<file path="config.mk">
export PLATFORM = ihp-sg13g2
export DESIGN_NAME = icap_readback_ctrl
export DESIGN_NICKNAME = d
export VERILOG_FILES = /design/src/rtl/icap_readback_ctrl.sv
export SDC_FILE = /design/constraint.sdc
export NUM_CORES = 1
export LEC_CHECK = 0
export BUFFER_PORTS_ARGS = -buffer_cell sg13g2_buf_2
export CAP_MARGIN = 20
export CORE_UTILIZATION = 50
export CTS_CLUSTER_DIAMETER = 50
export CTS_CLUSTER_SIZE = 7
export DETAILED_ROUTE_END_ITERATION = 16
export GPL_TIMING_DRIVEN = 0
export PLACE_DENSITY = 0.69
export SKIP_CTS_REPAIR_TIMING = 1
export SLEW_MARGIN = 20
export SYNTH_ARGS = -nofsm -noshare
export SYNTH_HDL_FRONTEND = slang
export SYNTH_SLANG_ARGS = --single-unit
</file>
<file path="constraint.sdc">
create_clock -name i_clk -period 2.5 [get_ports i_clk]
set_clock_uncertainty 0.05 [all_clocks]
set_input_delay 0.25 -clock i_clk [delete_from_list [all_inputs] [get_ports i_clk]]
set_output_delay 0.25 -clock i_clk [all_outputs]
set_load 0.02 [all_outputs]
</file>
<file path="src/rtl/icap_readback_ctrl.sv">
// icap_readback_ctrl: Virtex-6 ICAP configuration readback sequencer.
// Sends the sync/RCFG/FAR/FDRO command words, switches ICAP to read, captures
// the frame words into a small first-word-fall-through FIFO, then desyncs.
// Optional feature macro: RDBK_TIMEOUT_EN (abort READ after TIMEOUT_CYCLES
// consecutive BUSY cycles, flag o_error).
// Ports:
//   i_clk, i_rst_n                  clock, async active-low reset
//   i_start, i_frame_addr,
//   i_word_count                    run request (FAR, FDRO word count)
//   o_busy, o_done, o_error         status
//   o_rd_data, o_rd_valid,
//   i_rd_ready                      readback word stream
//   o_icap_csb, o_icap_rdwrb,
//   o_icap_i, i_icap_o, i_icap_busy ICAP_VIRTEX6 pins (X32)
module icap_readback_ctrl #(
  parameter int unsigned TIMEOUT_CYCLES = 4096,
  parameter int unsigned FIFO_DEPTH     = 4
) (
  input  logic        i_clk,
  input  logic        i_rst_n,
  input  logic        i_start,
  input  logic [31:0] i_frame_addr,
  input  logic [26:0] i_word_count,
  output logic        o_busy,
  output logic        o_done,
  output logic        o_error,
  output logic [31:0] o_rd_data,
  output logic        o_rd_valid,
  input  logic        i_rd_ready,
  output logic        o_icap_csb,
  output logic        o_icap_rdwrb,
  output logic [31:0] o_icap_i,
  input  logic [31:0] i_icap_o,
  input  logic        i_icap_busy
);
  localparam int unsigned AW = $clog2(FIFO_DEPTH);

  if (FIFO_DEPTH < 4 || (FIFO_DEPTH & (FIFO_DEPTH - 1)) != 0 || TIMEOUT_CYCLES == 0)
  begin : g_param_check
    $error("icap_readback_ctrl: FIFO_DEPTH must be a power of 2 >= 4, TIMEOUT_CYCLES > 0");
  end

  // ICAP expects each byte bit-reversed; the same swap undoes it on readback.
  function automatic logic [31:0] bitrev_bytes(input logic [31:0] w);
    logic [31:0] r;
    for (int b = 0; b < 4; b++) begin
      for (int i = 0; i < 8; i++) begin
        r[8*b+i] = w[8*b+7-i];
      end
    end
    return r;
  endfunction

  typedef enum logic [2:0] {StIdle, StCmd, StToRd, StRead, StToWr, StDesync} state_e;

  state_e      state_q, state_d;
  logic [3:0]  idx_q, idx_d;
  logic [31:0] far_q, far_d;
  logic [26:0] cnt_q, cnt_d;   // FDRO count during CMD, words remaining during READ
  logic        req_q;          // CSB was low last cycle
  logic        done_q;
  logic        csb, rdwrb, capture;
  logic [31:0] icap_word, cmd_word, desync_word;

  logic [31:0] mem_q [FIFO_DEPTH];
  logic [AW:0] wr_ptr_q, rd_ptr_q, fifo_cnt;
  logic        empty, full, pop;

  assign fifo_cnt = wr_ptr_q - rd_ptr_q;
  assign empty    = (fifo_cnt == '0);
  assign full     = (fifo_cnt == (AW+1)'(FIFO_DEPTH));
  assign pop      = !empty && i_rd_ready;

`ifdef RDBK_TIMEOUT_EN
  localparam int unsigned TW = $clog2(TIMEOUT_CYCLES + 1);
  logic [TW-1:0] to_cnt_q, to_cnt_d;
  logic          timeout;
  logic          error_q;
`endif

  always_comb begin
    cmd_word = 32'h2000_0000;
    case (idx_q)
      4'd0:    cmd_word = 32'hFFFF_FFFF;
      4'd1:    cmd_word = 32'hAA99_5566;
      4'd4:    cmd_word = 32'h3000_8001;
      4'd5:    cmd_word = 32'h0000_0004;
      4'd6:    cmd_word = 32'h3000_2001;
      4'd7:    cmd_word = far_q;
      4'd8:    cmd_word = 32'h2800_6000;
      4'd9:    cmd_word = 32'h4800_0000 | {5'b0, cnt_q};
      default: cmd_word = 32'h2000_0000;
    endcase
    desync_word = 32'h2000_0000;
    case (idx_q)
      4'd0:    desync_word = 32'h3000_8001;
      4'd1:    desync_word = 32'h0000_000D;
      default: desync_word = 32'h2000_0000;
    endcase
  end

  always_comb begin
    state_d   = state_q;
    idx_d     = idx_q;
    far_d     = far_q;
    cnt_d     = cnt_q;
    csb       = 1'b1;
    rdwrb     = 1'b0;
    icap_word = 32'h0;
    capture   = 1'b0;
`ifdef RDBK_TIMEOUT_EN
    to_cnt_d  = '0;
    timeout   = 1'b0;
`endif
    unique case (state_q)
      StIdle: begin
        if (i_start) begin
          state_d = StCmd;
          idx_d   = 4'd0;
          far_d   = i_frame_addr;
          cnt_d   = (i_word_count == '0) ? 27'd1 : i_word_count;
        end
      end
      StCmd: begin
        csb       = 1'b0;
        icap_word = cmd_word;
        idx_d     = idx_q + 4'd1;
        if (idx_q == 4'd11) begin
          state_d = StToRd;
          idx_d   = 4'd0;
        end
      end
      StToRd: begin
        rdwrb   = 1'b1;
        state_d = StRead;
      end
      StRead: begin
        rdwrb   = 1'b1;
        // Keep one free slot for the word requested last cycle.
        csb     = (fifo_cnt > (AW+1)'(FIFO_DEPTH - 2));
        capture = req_q && !i_icap_busy;
        if (capture) begin
          cnt_d = cnt_q - 27'd1;
          if (cnt_q == 27'd1) begin
            csb     = 1'b1;
            state_d = StToWr;
          end
        end
`ifdef RDBK_TIMEOUT_EN
        if (!capture && i_icap_busy && !csb) begin
          to_cnt_d = to_cnt_q + 1'b1;
          if (to_cnt_q == TW'(TIMEOUT_CYCLES - 1)) begin
            timeout = 1'b1;
            state_d = StToWr;
          end
        end
`endif
      end
      StToWr: begin
        state_d = StDesync;
        idx_d   = 4'd0;
      end
      StDesync: begin
        csb       = 1'b0;
        icap_word = desync_word;
        idx_d     = idx_q + 4'd1;
        if (idx_q == 4'd3) begin
          state_d = StIdle;
          idx_d   = 4'd0;
        end
      end
      default: state_d = StIdle;
    endcase
  end

  always_ff @(posedge i_clk or negedge i_rst_n) begin
    if (!i_rst_n) begin
      state_q  <= StIdle;
      idx_q    <= 4'd0;
      far_q    <= 32'h0;
      cnt_q    <= 27'd0;
      req_q    <= 1'b0;
      done_q   <= 1'b0;
      wr_ptr_q <= '0;
      rd_ptr_q <= '0;
    end else begin
      state_q <= state_d;
      idx_q   <= idx_d;
      far_q   <= far_d;
      cnt_q   <= cnt_d;
      req_q   <= !csb;
      done_q  <= (state_q == StDesync) && (state_d == StIdle);
      if (capture) wr_ptr_q <= wr_ptr_q + 1'b1;
      if (pop)     rd_ptr_q <= rd_ptr_q + 1'b1;
    end
  end

  always_ff @(posedge i_clk) begin
    if (capture) mem_q[wr_ptr_q[AW-1:0]] <= bitrev_bytes(i_icap_o);
  end

`ifdef RDBK_TIMEOUT_EN
  always_ff @(posedge i_clk or negedge i_rst_n) begin
    if (!i_rst_n) begin
      to_cnt_q <= '0;
      error_q  <= 1'b0;
    end else begin
      to_cnt_q <= to_cnt_d;
      if (state_q == StIdle && i_start) error_q <= 1'b0;
      else if (timeout)                 error_q <= 1'b1;
    end
  end
  assign o_error = error_q;
`else
  assign o_error = 1'b0;
`endif

  assert property (@(posedge i_clk) disable iff (!i_rst_n) !(capture && full));

  assign o_busy       = (state_q != StIdle);
  assign o_done       = done_q;
  assign o_rd_valid   = !empty;
  assign o_rd_data    = mem_q[rd_ptr_q[AW-1:0]];
  assign o_icap_csb   = csb;
  assign o_icap_rdwrb = rdwrb;
  assign o_icap_i     = bitrev_bytes(icap_word);
endmodule

</file>
## After elaboration in Yosys (flattened, before gate mapping)

Memory sizes are Yosys's and may differ from the RTL's.
Cells that the tools add are included.

| storage, ports and cells | value |
|---|---|
| register bits after elaboration | 74 |
| memory bits (writable) | 128 |
| input port bits | 96 |
| output and inout bits | 70 |
| word-level logic and storage cells | 75 |
| memories | 1 |

| operators by class | value |
|---|---|
| add/subtract/negate cells | 5 |
| order comparisons | 1 |
| equality and inequality tests | 17 |
| muxes and demuxes | 24 |
| reductions and logical operators | 19 |

Memories:

| memory | depth | width | read ports | clocked after memory_dff | write ports | RTL line | RTL |
|---|---|---|---|---|---|---|---|
| mem_q | 4 | 32 | 1 | 0 | 1 | 65 | `logic [31:0] mem_q [FIFO_DEPTH];` |

Operator list:

| kind | count |
|---|---|
| $pmux 32 s8 | 1 |
| $mux 27 | 3 |
| $pmux 32 s2 | 1 |
| $pmux 30 s2 | 1 |
| $pmux 27 s2 | 1 |
| $eq 27x1->1 const B | 1 |
| $logic_not 27->1 | 1 |
| $sub 27x1->27 const B | 1 |
| $pmux 3 s6 | 1 |
| $eq 4x3->1 const B | 4 |
| $pmux 4 s4 | 1 |
| $mux 3 | 5 |
| $eq 4x4->1 const B | 3 |
| $mux 4 | 3 |
| $logic_not 3->1 | 3 |
| $add 3x1->3 const B | 2 |
| $eq 3x2->1 const B | 2 |
| $eq 3x3->1 const B | 2 |
| $mux 1 | 6 |
| $add 4x1->4 const B | 1 |
| $eq 4x1->1 const B | 1 |
| $eq 4x2->1 const B | 1 |
| $logic_not 4->1 | 1 |
| $ne 2x2->1 const B | 2 |
| 12 further kinds | 18 |

## Logic depth before layout (Yosys ltp)

Gate-level depths: netlist (run 1).

| depth | value |
|---|---|
| depth after elaboration | 6 |
| depth in mapped cells | 10 |
| gate-level depth less buffers | 7 |

## Least setup slack after synthesis (run 1)

No wires, ideal clock.

| timing | value |
|---|---|
| path kind | register to output |
| start point | register rd_ptr_q[0] |
| end point | output o_rd_data[23] |
| arrival | 1,024 ps |
| slack | 1,176 ps |
| stages on the path, launching flop included | 4 |
| path buffers | 2 |
| cells stage by stage | dfrbpq_1 -> buf_2 -> buf_1 -> mux4_1 |

| between the ends | value |
|---|---|
| word-level cells in the longest chain between the ends | 1 |

RTL lines:

| element | RTL line | RTL |
|---|---|---|
| start, declared | 66 | `logic [AW:0] wr_ptr_q, rd_ptr_q, fifo_cnt;` |
| start signal, assigned | 194 | `if (pop) rd_ptr_q <= rd_ptr_q + 1'b1;` |
| $mem_v2 4x32 | - |  |
| end, declared | 27 | `output logic [31:0] o_rd_data,` |

No other way between the ends.

## Final worst setup path (run 1)

| timing | value |
|---|---|
| start point | register state_q[0] |
| end point | output o_icap_i[15] |

| between the ends | value |
|---|---|
| word-level cells in the longest chain between the ends | 2 |

RTL lines:

| element | RTL line | RTL |
|---|---|---|
| start, declared | 56 | `state_e state_q, state_d;` |
| start signal, assigned | 178 | `state_q <= StIdle;` |
| start signal, assigned | 187 | `state_q <= state_d;` |
| $eq 3x3->1 or $eq 3x1->1 (tied branches) | 115 | `unique case (state_q)` |
| $pmux 32 s2 (*) | 115 |  |
| end, declared | 32 | `output logic [31:0] o_icap_i,` |

Every way passes the cells marked *; elsewhere a longest branch is shown, timed or not.

==> results.sh, run 1 <==
export IMPL_status="complete, no violations"
export IMPL_synth_area_um2=18600
export IMPL_drc_errors=0
export IMPL_cp_slowest_stage_delay_ns=0.22
export IMPL_portBuffers=164
export IMPL_peakVddDrop_mv=9.18
export IMPL_grt_max_degree=9
export IMPL_p_total_mw=13.5
export IMPL_dp_cells=1208
export IMPL_grt_pass1_wl_um=60000
export IMPL_relSlewSlack_pct=82.5
export IMPL_vias_per_cell=6.11
export IMPL_root_buffer="buf_8"
export IMPL_insertion_delay_ns=0.30
export IMPL_drt_iter0_drc=513
export IMPL_fmax_ghz=0.441
export IMPL_muxShareOfSynthArea_pct=22.5
export IMPL_synthTopCellsByCount="dfrbpq_1, mux2_1, a21oi_1, o21ai_1, nor2_1"
export IMPL_wl_per_cell_um=31.4
export IMPL_rsz0062_at_grt="false"
export IMPL_synth_top_cell_by_area="dfrbpq_1"
export IMPL_slowest_stage="nor2b_1"
export IMPL_cap_violations=0
export IMPL_critPathLaunchType="flip-flop"
export IMPL_grt_pass1_vias=8275
export IMPL_power_density_nw_per_um2=569
export IMPL_leakagePower_nw=973
export IMPL_critPathBufInv=7
export IMPL_busiest_layer="Metal2"
export IMPL_critPathArrivalTime_ns=1.97
export IMPL_finalSetupViolCount=0
export IMPL_gp_congestion=0.517
export IMPL_hold_viol_final=0
export IMPL_min_period_ns=2.27
export IMPL_via_count=7766
export IMPL_die_area_um2=51900
export IMPL_required_ns=2.20
export IMPL_synth_top_area_share_pct=53.3
export IMPL_grt_overflow_total=0
export IMPL_drive_above_1_share_pct=21.7
export IMPL_metal3_usage_pct=16.8
export IMPL_r2r_slack_ns=0.53
export IMPL_clock_sinks=202
export IMPL_avgSynthCellArea_um2=21.8
export IMPL_synth_most_common_cell="dfrbpq_1"
export IMPL_path_common_cell="buf_1"
export IMPL_yosysSeqAreaShare_pct=53.3
export IMPL_clkSlewWorstSetupHoldPaths_ns=0.02
export IMPL_ant_nets=0
export IMPL_synth_compound_area_share_pct=8.05
export IMPL_clock_path_buffers=3
export IMPL_taps=0
export IMPL_metal4_usage_pct=0.253
export IMPL_drv_slew=0
export IMPL_yosys_warnings=1
export IMPL_timing_final_crit_share_pct=90.8
export IMPL_drv_fanout=0
export IMPL_die_w_um=228
export IMPL_min_path_type="primary input to flip-flop"
export IMPL_antenna_found_initial=0
export IMPL_worst_path_max_fanout=8
export IMPL_synth_flop_cell="dfrbpq_1"
export IMPL_die_h_um=228
export IMPL_synthDistinctLibCells=37
export IMPL_crit_path_end_kind="output pin"
export IMPL_drt_total_wl_um=39900
export IMPL_initial_core_util_pct=51.1
export IMPL_hpwl_um=31400
export IMPL_ys_seq_elements=202
export IMPL_metal2_usage_pct=24.1
export IMPL_synth_cells=851
export IMPL_h_tree_depth=3
export IMPL_ios=166
export IMPL_numCtsBuffers=43
export IMPL_path_class="flip-flop to output pin"
export IMPL_diodes=0
export IMPL_rows=50
export IMPL_grtUsageTotal_pct=10.1
export IMPL_path_delay_family="buffers and inverters"
export IMPL_coreArea_um2=36400
export IMPL_utilization_pct=65.1
export IMPL_cts_tree="built"
export IMPL_synth_area_top_cells="dfrbpq_1, mux2_1, mux4_1, a21oi_1, o21ai_1"
export IMPL_synth_xor_area_share_pct=0.860
export IMPL_synth_simple_area_share_pct=9.82
export IMPL_setup_tns_ns=0
export IMPL_area_delta_synth_final_pct=27.6
export IMPL_tightest_slew_ns=0.438
export IMPL_nets=1349
export IMPL_crit_chain="buf_2 -> buf_1 -> nor2b_1 -> nand2_1 -> buf_1 -> buf_1 -> buf_1 -> buf_1 -> a21oi_1 -> buf_2"
export IMPL_dr_pass1_iters=5
export IMPL_synth_comb_area_leader="multiplexers"
export IMPL_final_cells=1272
## final timing paths
path                                         startpoint                      end  cells after the start
worst max-delay path               state_q[0]$_DFF_PN0_             o_icap_i[15]                     10
min in group asynchronous                       i_rst_n     far_q[4]$_DFFE_PN0P_                      3
worst max register to register     state_q[2]$_DFF_PN0_    far_q[29]$_DFFE_PN0P_                     12
worst min-delay path                   i_frame_addr[22]    far_q[22]$_DFFE_PN0P_                      2
worst min register to register  wr_ptr_q[2]$_DFFE_PN0P_  wr_ptr_q[2]$_DFFE_PN0P_                      1
max in group asynchronous                       i_rst_n    cnt_q[21]$_DFFE_PN0P_                      5
## kinds of logic after synthesis
group           Yosys count
flops                   202
mux                     195
simple gates            195
compound gates          152
buf+inv                  94
xor+xnor                 11
other cells               2
## placed cells by master (no fill, tap or decap), types with 2 or more instances in the layout
cell type    n
buf_1       97
mux2_1     163
nor2_1      37
nand2_2      3
buf_4        5
nand2b_1    13
buf_8       31
or3_1        7
nand2_1     34
nand4_1     11
or2_1        7
xor2_1       3
a21oi_1     54
inv_2        3
o21ai_1     51
a21o_1       6
a221oi_1     6
and4_1       2
buf_16      41
nor3_2       4
nor3_1      22
a22oi_1     35
nand3b_1     2
nor2_2       2
xnor2_1      8
and2_1      11
dfrbpq_1   202
nor4_2       4
nand3_1     17
tiehi      128
inv_1       28
buf_2      182
mux4_1      32
nor2b_1      5
nor4_1      12
## layer usage
layer | wire length, um | share of wire, %
Metal2 | 19900 | 50
Metal4 | 1550 | 3.9
Metal5 | 0 | 0
Metal3 | 18500 | 46
## registers in the layout, summed over array words and instances (netlist names)
register and cells:
cnt_q 27, state_q 3, req_q 1, idx_q 4, o_done 1, rd_ptr_q 3
wr_ptr_q 3, far_q 32, mem_q 128
## where the power goes
part	total, mW	switching, mW	internal, mW
Combinational	3.25	1.44	1.80
Sequential	6.32	0.399	5.92
Clock	3.91	1.14	2.76
## metrics by stage
step / setup WS [ns] / cell area, um^2 / hold slack (ns)
3_5_place_dp: 0.550 / 21500 / 0.233
4_1_cts: 0.221 / 23700 / 0.0716
6_report: 0.231 / 23700 / 0.0928
5_1_grt: 0.0482 / 23700 / 0.0652
2_1_floorplan: 1.18 / 19500 / 0.214
3_3_place_gp: 0.810 / 21000 / 0.227
## final cells by class
type | count | area, um^2
clock inverters | 10 | 63.5
multi-input cells | 553 | 7660
clock buffers | 54 | 2170
inverters | 22 | 122
tie cells | 129 | 936
fillers | 1731 | 12700
flip-flops and latches | 202 | 9900
repair buffers | 230 | 1970
plain buffers | 72 | 885
Note: power is estimated with default switching activity, not from simulation.
==> run 2, diff against run 1 <==
==> constraint.sdc (replaced) <==
create_clock -name i_clk -period 2.5 [get_ports i_clk]
set_clock_uncertainty 0.05 [all_clocks]
set_input_delay 0 -clock i_clk [delete_from_list [all_inputs] [get_ports i_clk]]
set_output_delay 0 -clock i_clk [all_outputs]
set_load 0.02 [all_outputs]
==> run 2 against run 1 <==
Net effect: clock power about the same; sequential power about the same; combinational power increased by 3%; register-to-register slack about the same; sequential share of layout area decreased by 2.5 points; maximum frequency increased by 12%; die area unchanged; flip-flop and latch count unchanged; worst setup slack improved by 0.24 ns; largest power group unchanged.
==> results.sh, run 2 (synthesized netlist as in run 1, its figures left out) <==
export IMPL_crit_chain="buf_2 -> buf_1 -> nor2b_1 -> nand2_1 -> buf_1 -> buf_1 -> buf_1 -> buf_1 -> a21oi_1 -> buf_2"
export IMPL_grt_max_degree=9
export IMPL_r2r_end="far_q[29]$_DFFE_PN0P_"
export IMPL_grtUsageTotal_pct=10.1
export IMPL_initial_core_util_pct=51.1
export IMPL_path_common_cell="buf_1"
export IMPL_largest_register_ffs=128
export IMPL_critPathLaunchType="flip-flop"
export IMPL_holdCritStartpoint="i_start"
export IMPL_crit_start="state_q[0]$_DFF_PN0_"
export IMPL_final_cell_mix="dfrbpq_1, buf_2, mux2_1"
export IMPL_fmax_ghz=0.492
export IMPL_insertion_delay_ns=0.30
export IMPL_path_class="flip-flop to output pin"
export IMPL_nets=1442
export IMPL_metal2_length_um=20700
export IMPL_rsz0062_at_grt="false"
export IMPL_drv_slew=0
export IMPL_dpl_worst_slack_ns=0.550
export IMPL_endpoint="o_icap_i[15]"
export IMPL_ant_nets=0
export IMPL_drive_above_1_share_pct=20.2
export IMPL_dp_cells=1208
export IMPL_layout_commonest_cell="dfrbpq_1"
export IMPL_coreArea_um2=36400
export IMPL_timing_final_crit_share_pct=81.4
export IMPL_leakagePower_nw=916
export IMPL_finalWorstSetupSlack_ns=0.466
export IMPL_wl_metal3_um=18800
export IMPL_power_density_nw_per_um2=539
export IMPL_clkSlewWorstSetupHoldPaths_ns=0.02
export IMPL_peakVddDrop_mv=9.44
export IMPL_slowest_stage="dfrbpq_1"
export IMPL_h_tree_depth=3
export IMPL_relSlewSlack_pct=80.2
export IMPL_grt_pass1_vias=8275
export IMPL_dr_pass1_iters=5
export IMPL_via_count=8254
export IMPL_drv_fanout=0
export IMPL_cts_tree="built"
export IMPL_numCtsBuffers=43
export IMPL_clock_sinks=202
export IMPL_grt_overflow_total=0
export IMPL_hpwl_um=31400
export IMPL_critPathArrivalTime_ns=1.98
export IMPL_root_buffer="buf_8"
export IMPL_cap_violations=0
export IMPL_die_h_um=228
export IMPL_hold_viol_final=0
export IMPL_r2r_cells=12
export IMPL_setup_tns_ns=0
export IMPL_ios=166
export IMPL_reg2reg_from="state_q[2]$_DFF_PN0_"
export IMPL_taps=0
export IMPL_cp_slowest_stage_delay_ns=0.21
export IMPL_r2r_slack_ns=0.54
export IMPL_drt_total_wl_um=41700
export IMPL_gp_congestion=0.517
export IMPL_vias_per_cell=6.05
export IMPL_grt_pass1_wl_um=60000
export IMPL_die_w_um=228
export IMPL_final_cells=1365
export IMPL_drc_errors=0
export IMPL_clock_path_buffers=3
export IMPL_rows=50
export IMPL_antenna_found_initial=0
export IMPL_min_path_type="primary input to flip-flop"
export IMPL_status="complete, no violations"
export IMPL_min_period_ns=2.03
export IMPL_drt_iter0_drc=525
export IMPL_finalSetupViolCount=0
export IMPL_area_delta_synth_final_pct=35.7
export IMPL_utilization_pct=69.3
export IMPL_portBuffers=164
export IMPL_tightest_slew_ns=0.497
export IMPL_wl_metal4_um=2110
export IMPL_required_ns=2.45
export IMPL_diodes=0
export IMPL_wl_per_cell_um=30.5
export IMPL_worst_path_max_fanout=8
export IMPL_die_area_um2=51900
export IMPL_crit_path_end_kind="output pin"
run 2: worst min path at each step:
stage	endpoint	slack, ns	depth (start not counted)
floorplan	cnt_q[0]$_DFFE_PN0P_	0.05	0
global placement	far_q[22]$_DFFE_PN0P_	0.14	2
detailed placement	far_q[5]$_DFFE_PN0P_	0.14	2
CTS	far_q[22]$_DFFE_PN0P_	-0.18	2
global route	idx_q[0]$_DFFE_PN0P_	0.05	4
finish	idx_q[0]$_DFFE_PN0P_	0.05	4
run 2: cell type report:
type | count | area, um^2
Clock inverter | 10 | 63.5
Multi-Input combinational cell | 553 | 7660
Timing Repair Buffer | 323 | 3490
Fill cell | 1601 | 11200
Buffer | 72 | 885
Inverter | 22 | 122
Tie cell | 129 | 936
Clock buffer | 54 | 2170
Sequential cell | 202 | 9900
run 2: metal layers:
| layer | track usage, % | vias to the layer above | part of all wire, % |
|---|---|---|---|
| Metal2 | 24.1 | 3738 | 50 |
| Metal5 | 0 | - | 0.16 |
| Metal4 | 0.253 | 9 | 5.1 |
| Metal3 | 16.8 | 318 | 45 |
| Metal1 | - | 4189 | - |
run 2: where the power goes:
| group | switching [mW] | total [mW] | internal [mW] |
|---|---|---|---|
| registers | 0.400 | 6.32 | 5.92 |
| logic | 1.47 | 3.35 | 1.88 |
| clock network | 1.14 | 3.91 | 2.76 |
| total | 3.01 | 13.6 | 10.6 |
run 2: worst max-delay path, delay by kind of cell, from the launching register on:
kind            cells  cell delay, ns
simple gates        2            0.29
compound gates      1            0.12
flops               1            0.21
buf+inv             7            1.05
run 2: through the flow:
stage | instance area [um^2] | power (mW) | hold slack [ns]
2_1_floorplan | 19500 | 8.55 | 0.0470
3_3_place_gp | 21000 | 9.50 | 0.144
3_5_place_dp | 21500 | 9.64 | 0.144
4_1_cts | 23700 | 13.6 | -0.178
5_1_grt | 25200 | 14.1 | 0.0514
6_report | 25200 | 13.6 | 0.0497
==> run 3, diff against run 2 <==
==> constraint.sdc (replaced) <==
create_clock -name i_clk -period 2.1 [get_ports i_clk]
set_clock_uncertainty 0.05 [all_clocks]
set_input_delay 0 -clock i_clk [delete_from_list [all_inputs] [get_ports i_clk]]
set_output_delay 0 -clock i_clk [all_outputs]
set_load 0.02 [all_outputs]
==> run 3 against run 2 <==
Net effect: final area barely moved; total power rose by 19%; register-to-register slack got worse by 0.33 ns; flip-flop and latch count did not move; worst setup slack got worse by 0.30 ns; critical path type unchanged; worst hold slack got worse by 0.0075 ns; largest power group unchanged; global-route usage did not move; via count fell by 0.34%; sequential share of layout area barely moved; critical endpoint is now o_icap_i[17]; die area did not move; critical path depth did not move; clock power rose by 19%.
==> results.sh, run 3 (synthesized netlist as in run 1, its figures left out) <==
export IMPL_drv_fanout=0
export IMPL_grt_overflow_total=0
export IMPL_cap_violations=0
export IMPL_h_tree_depth=3
export IMPL_timing_final_crit_share_pct=92.1
export IMPL_grtUsageTotal_pct=10.1
export IMPL_min_path_type="primary input to flip-flop"
export IMPL_final_cell_mix="dfrbpq_1, buf_2, mux2_1"
export IMPL_grt_pass1_wl_um=60000
export IMPL_portBuffers=164
export IMPL_largest_register_ffs=128
export IMPL_ant_nets=0
export IMPL_layout_commonest_cell="dfrbpq_1"
export IMPL_path_class="flip-flop to output pin"
export IMPL_via_count=8226
export IMPL_rsz0062_at_grt="false"
export IMPL_relSlewSlack_pct=82.6
export IMPL_slowest_stage="dfrbpq_1"
export IMPL_peakVddDrop_mv=11.2
export IMPL_vias_per_cell=6.03
export IMPL_dr_pass1_iters=5
export IMPL_fmax_ghz=0.517
export IMPL_diodes=0
export IMPL_critPathLaunchType="flip-flop"
export IMPL_taps=0
export IMPL_hpwl_um=31400
export IMPL_drt_iter0_drc=517
export IMPL_finalSetupViolCount=0
export IMPL_rows=50
export IMPL_crit_chain="buf_2 -> buf_1 -> nor2b_2 -> nand2_1 -> buf_1 -> buf_1 -> buf_1 -> buf_1 -> a21oi_1 -> buf_2"
export IMPL_power_density_nw_per_um2=641
export IMPL_leakagePower_nw=916
export IMPL_antenna_found_initial=0
export IMPL_critPathArrivalTime_ns=1.88
export IMPL_clkSlewWorstSetupHoldPaths_ns=0.02
export IMPL_drc_errors=0
export IMPL_wl_per_cell_um=30.6
export IMPL_nets=1442
export IMPL_die_area_um2=51900
export IMPL_die_w_um=228
export IMPL_grt_max_degree=9
export IMPL_worst_path_max_fanout=8
export IMPL_ios=166
export IMPL_finalWorstSetupSlack_ns=0.165
export IMPL_place_area_um2=21500
export IMPL_path_common_cell="buf_1"
export IMPL_coreArea_um2=36400
export IMPL_cp_slowest_stage_delay_ns=0.21
export IMPL_utilization_pct=69.3
export IMPL_crit_path_end_kind="output pin"
export IMPL_path_delay_family="buffers and inverters"
export IMPL_cts_tree="built"
export IMPL_final_fill_count=1599
export IMPL_tightest_slew_ns=0.437
export IMPL_clock_path_buffers=3
export IMPL_die_h_um=228
export IMPL_min_period_ns=1.93
export IMPL_critPathBufInv=7
export IMPL_drv_slew=0
export IMPL_drive_above_1_share_pct=20.5
export IMPL_area_delta_synth_final_pct=35.8
export IMPL_drt_total_wl_um=41700
export IMPL_design_area_um2=25200
export IMPL_dpl_worst_slack_ns=0.150
export IMPL_root_buffer="buf_8"
export IMPL_required_ns=2.05
export IMPL_numCtsBuffers=43
export IMPL_initial_core_util_pct=51.1
export IMPL_insertion_delay_ns=0.30
export IMPL_multi_input_area_um2=7660
export IMPL_layout_area_seq_um2=9900
export IMPL_grt_pass1_vias=8275
export IMPL_clock_sinks=202
export IMPL_p_total_mw=16.2
export IMPL_gp_congestion=0.517
export IMPL_hold_viol_final=0
export IMPL_setup_tns_ns=0
export IMPL_status="complete, no violations"
## run 3: cell count changes in the layout (fill, tap and decap cells not counted)
cell,before,now
buf_1,97,95
buf_2,182,184
nor2_1,37,36
nor2_2,2,3
nor2b_1,5,4
nor2b_2,0,1
## run 3: worst paths after layout
kind	to	startpoint	slack [ns]	depth (start not counted)
worst max register to register	far_q[21]$_DFFE_PN0P_	state_q[2]$_DFF_PN0_	0.21	12
min in group asynchronous	far_q[4]$_DFFE_PN0P_	i_rst_n	0.23	3
worst max-delay path	o_icap_i[17]	state_q[0]$_DFF_PN0_	0.17	10
worst min-delay path	idx_q[0]$_DFFE_PN0P_	i_start	0.04	4
worst min register to register	wr_ptr_q[2]$_DFFE_PN0P_	wr_ptr_q[2]$_DFFE_PN0P_	0.23	1
max in group asynchronous	cnt_q[21]$_DFFE_PN0P_	i_rst_n	1.19	5
## run 3: final cells by class
| type | instances | area share (%) |
|---|---|---|
| clock inverter | 10 | 0.252 |
| buffer | 72 | 3.51 |
| tie | 129 | 3.71 |
| sequential | 202 | 39.2 |
| timing repair buffer | 323 | 13.8 |
| clock buffer | 54 | 8.59 |
| multi-input combinational | 553 | 30.4 |
| inverter | 22 | 0.482 |
## run 3: layer usage
metal / vias up / track usage [%] / routed length, um
Metal4: 4 / 0.253 / 2090
Metal3: 293 / 16.8 / 18900
Metal1: 4187 / - / -
Metal2: 3742 / 24.1 / 20700
Metal5: - / 0 / 52
## run 3: stage by stage
stage               cells  hold WS [ns]
floorplan             978        0.0470
global placement     1142         0.144
detailed placement   1208         0.144
CTS                  1272        -0.178
global route         1365        0.0512
finish               1365        0.0422
## run 3: where the power goes
group / switching (mW) / internal (mW)
sequential: 0.477 / 7.05
combinational: 1.74 / 2.24
clock: 1.36 / 3.29
total: 3.58 / 12.6
## run 3: worst reg2reg max path: stages, from the launching register on
cell and delay, ns:
dfrbpq_1 0.18, buf_8 0.09, inv_2 0.08, nand2_1 0.11, inv_1 0.07, and2_1 0.10, buf_4 0.09, buf_1 0.20
or3_1 0.16, buf_8 0.10, buf_8 0.08, buf_1 0.23, mux2_1 0.23
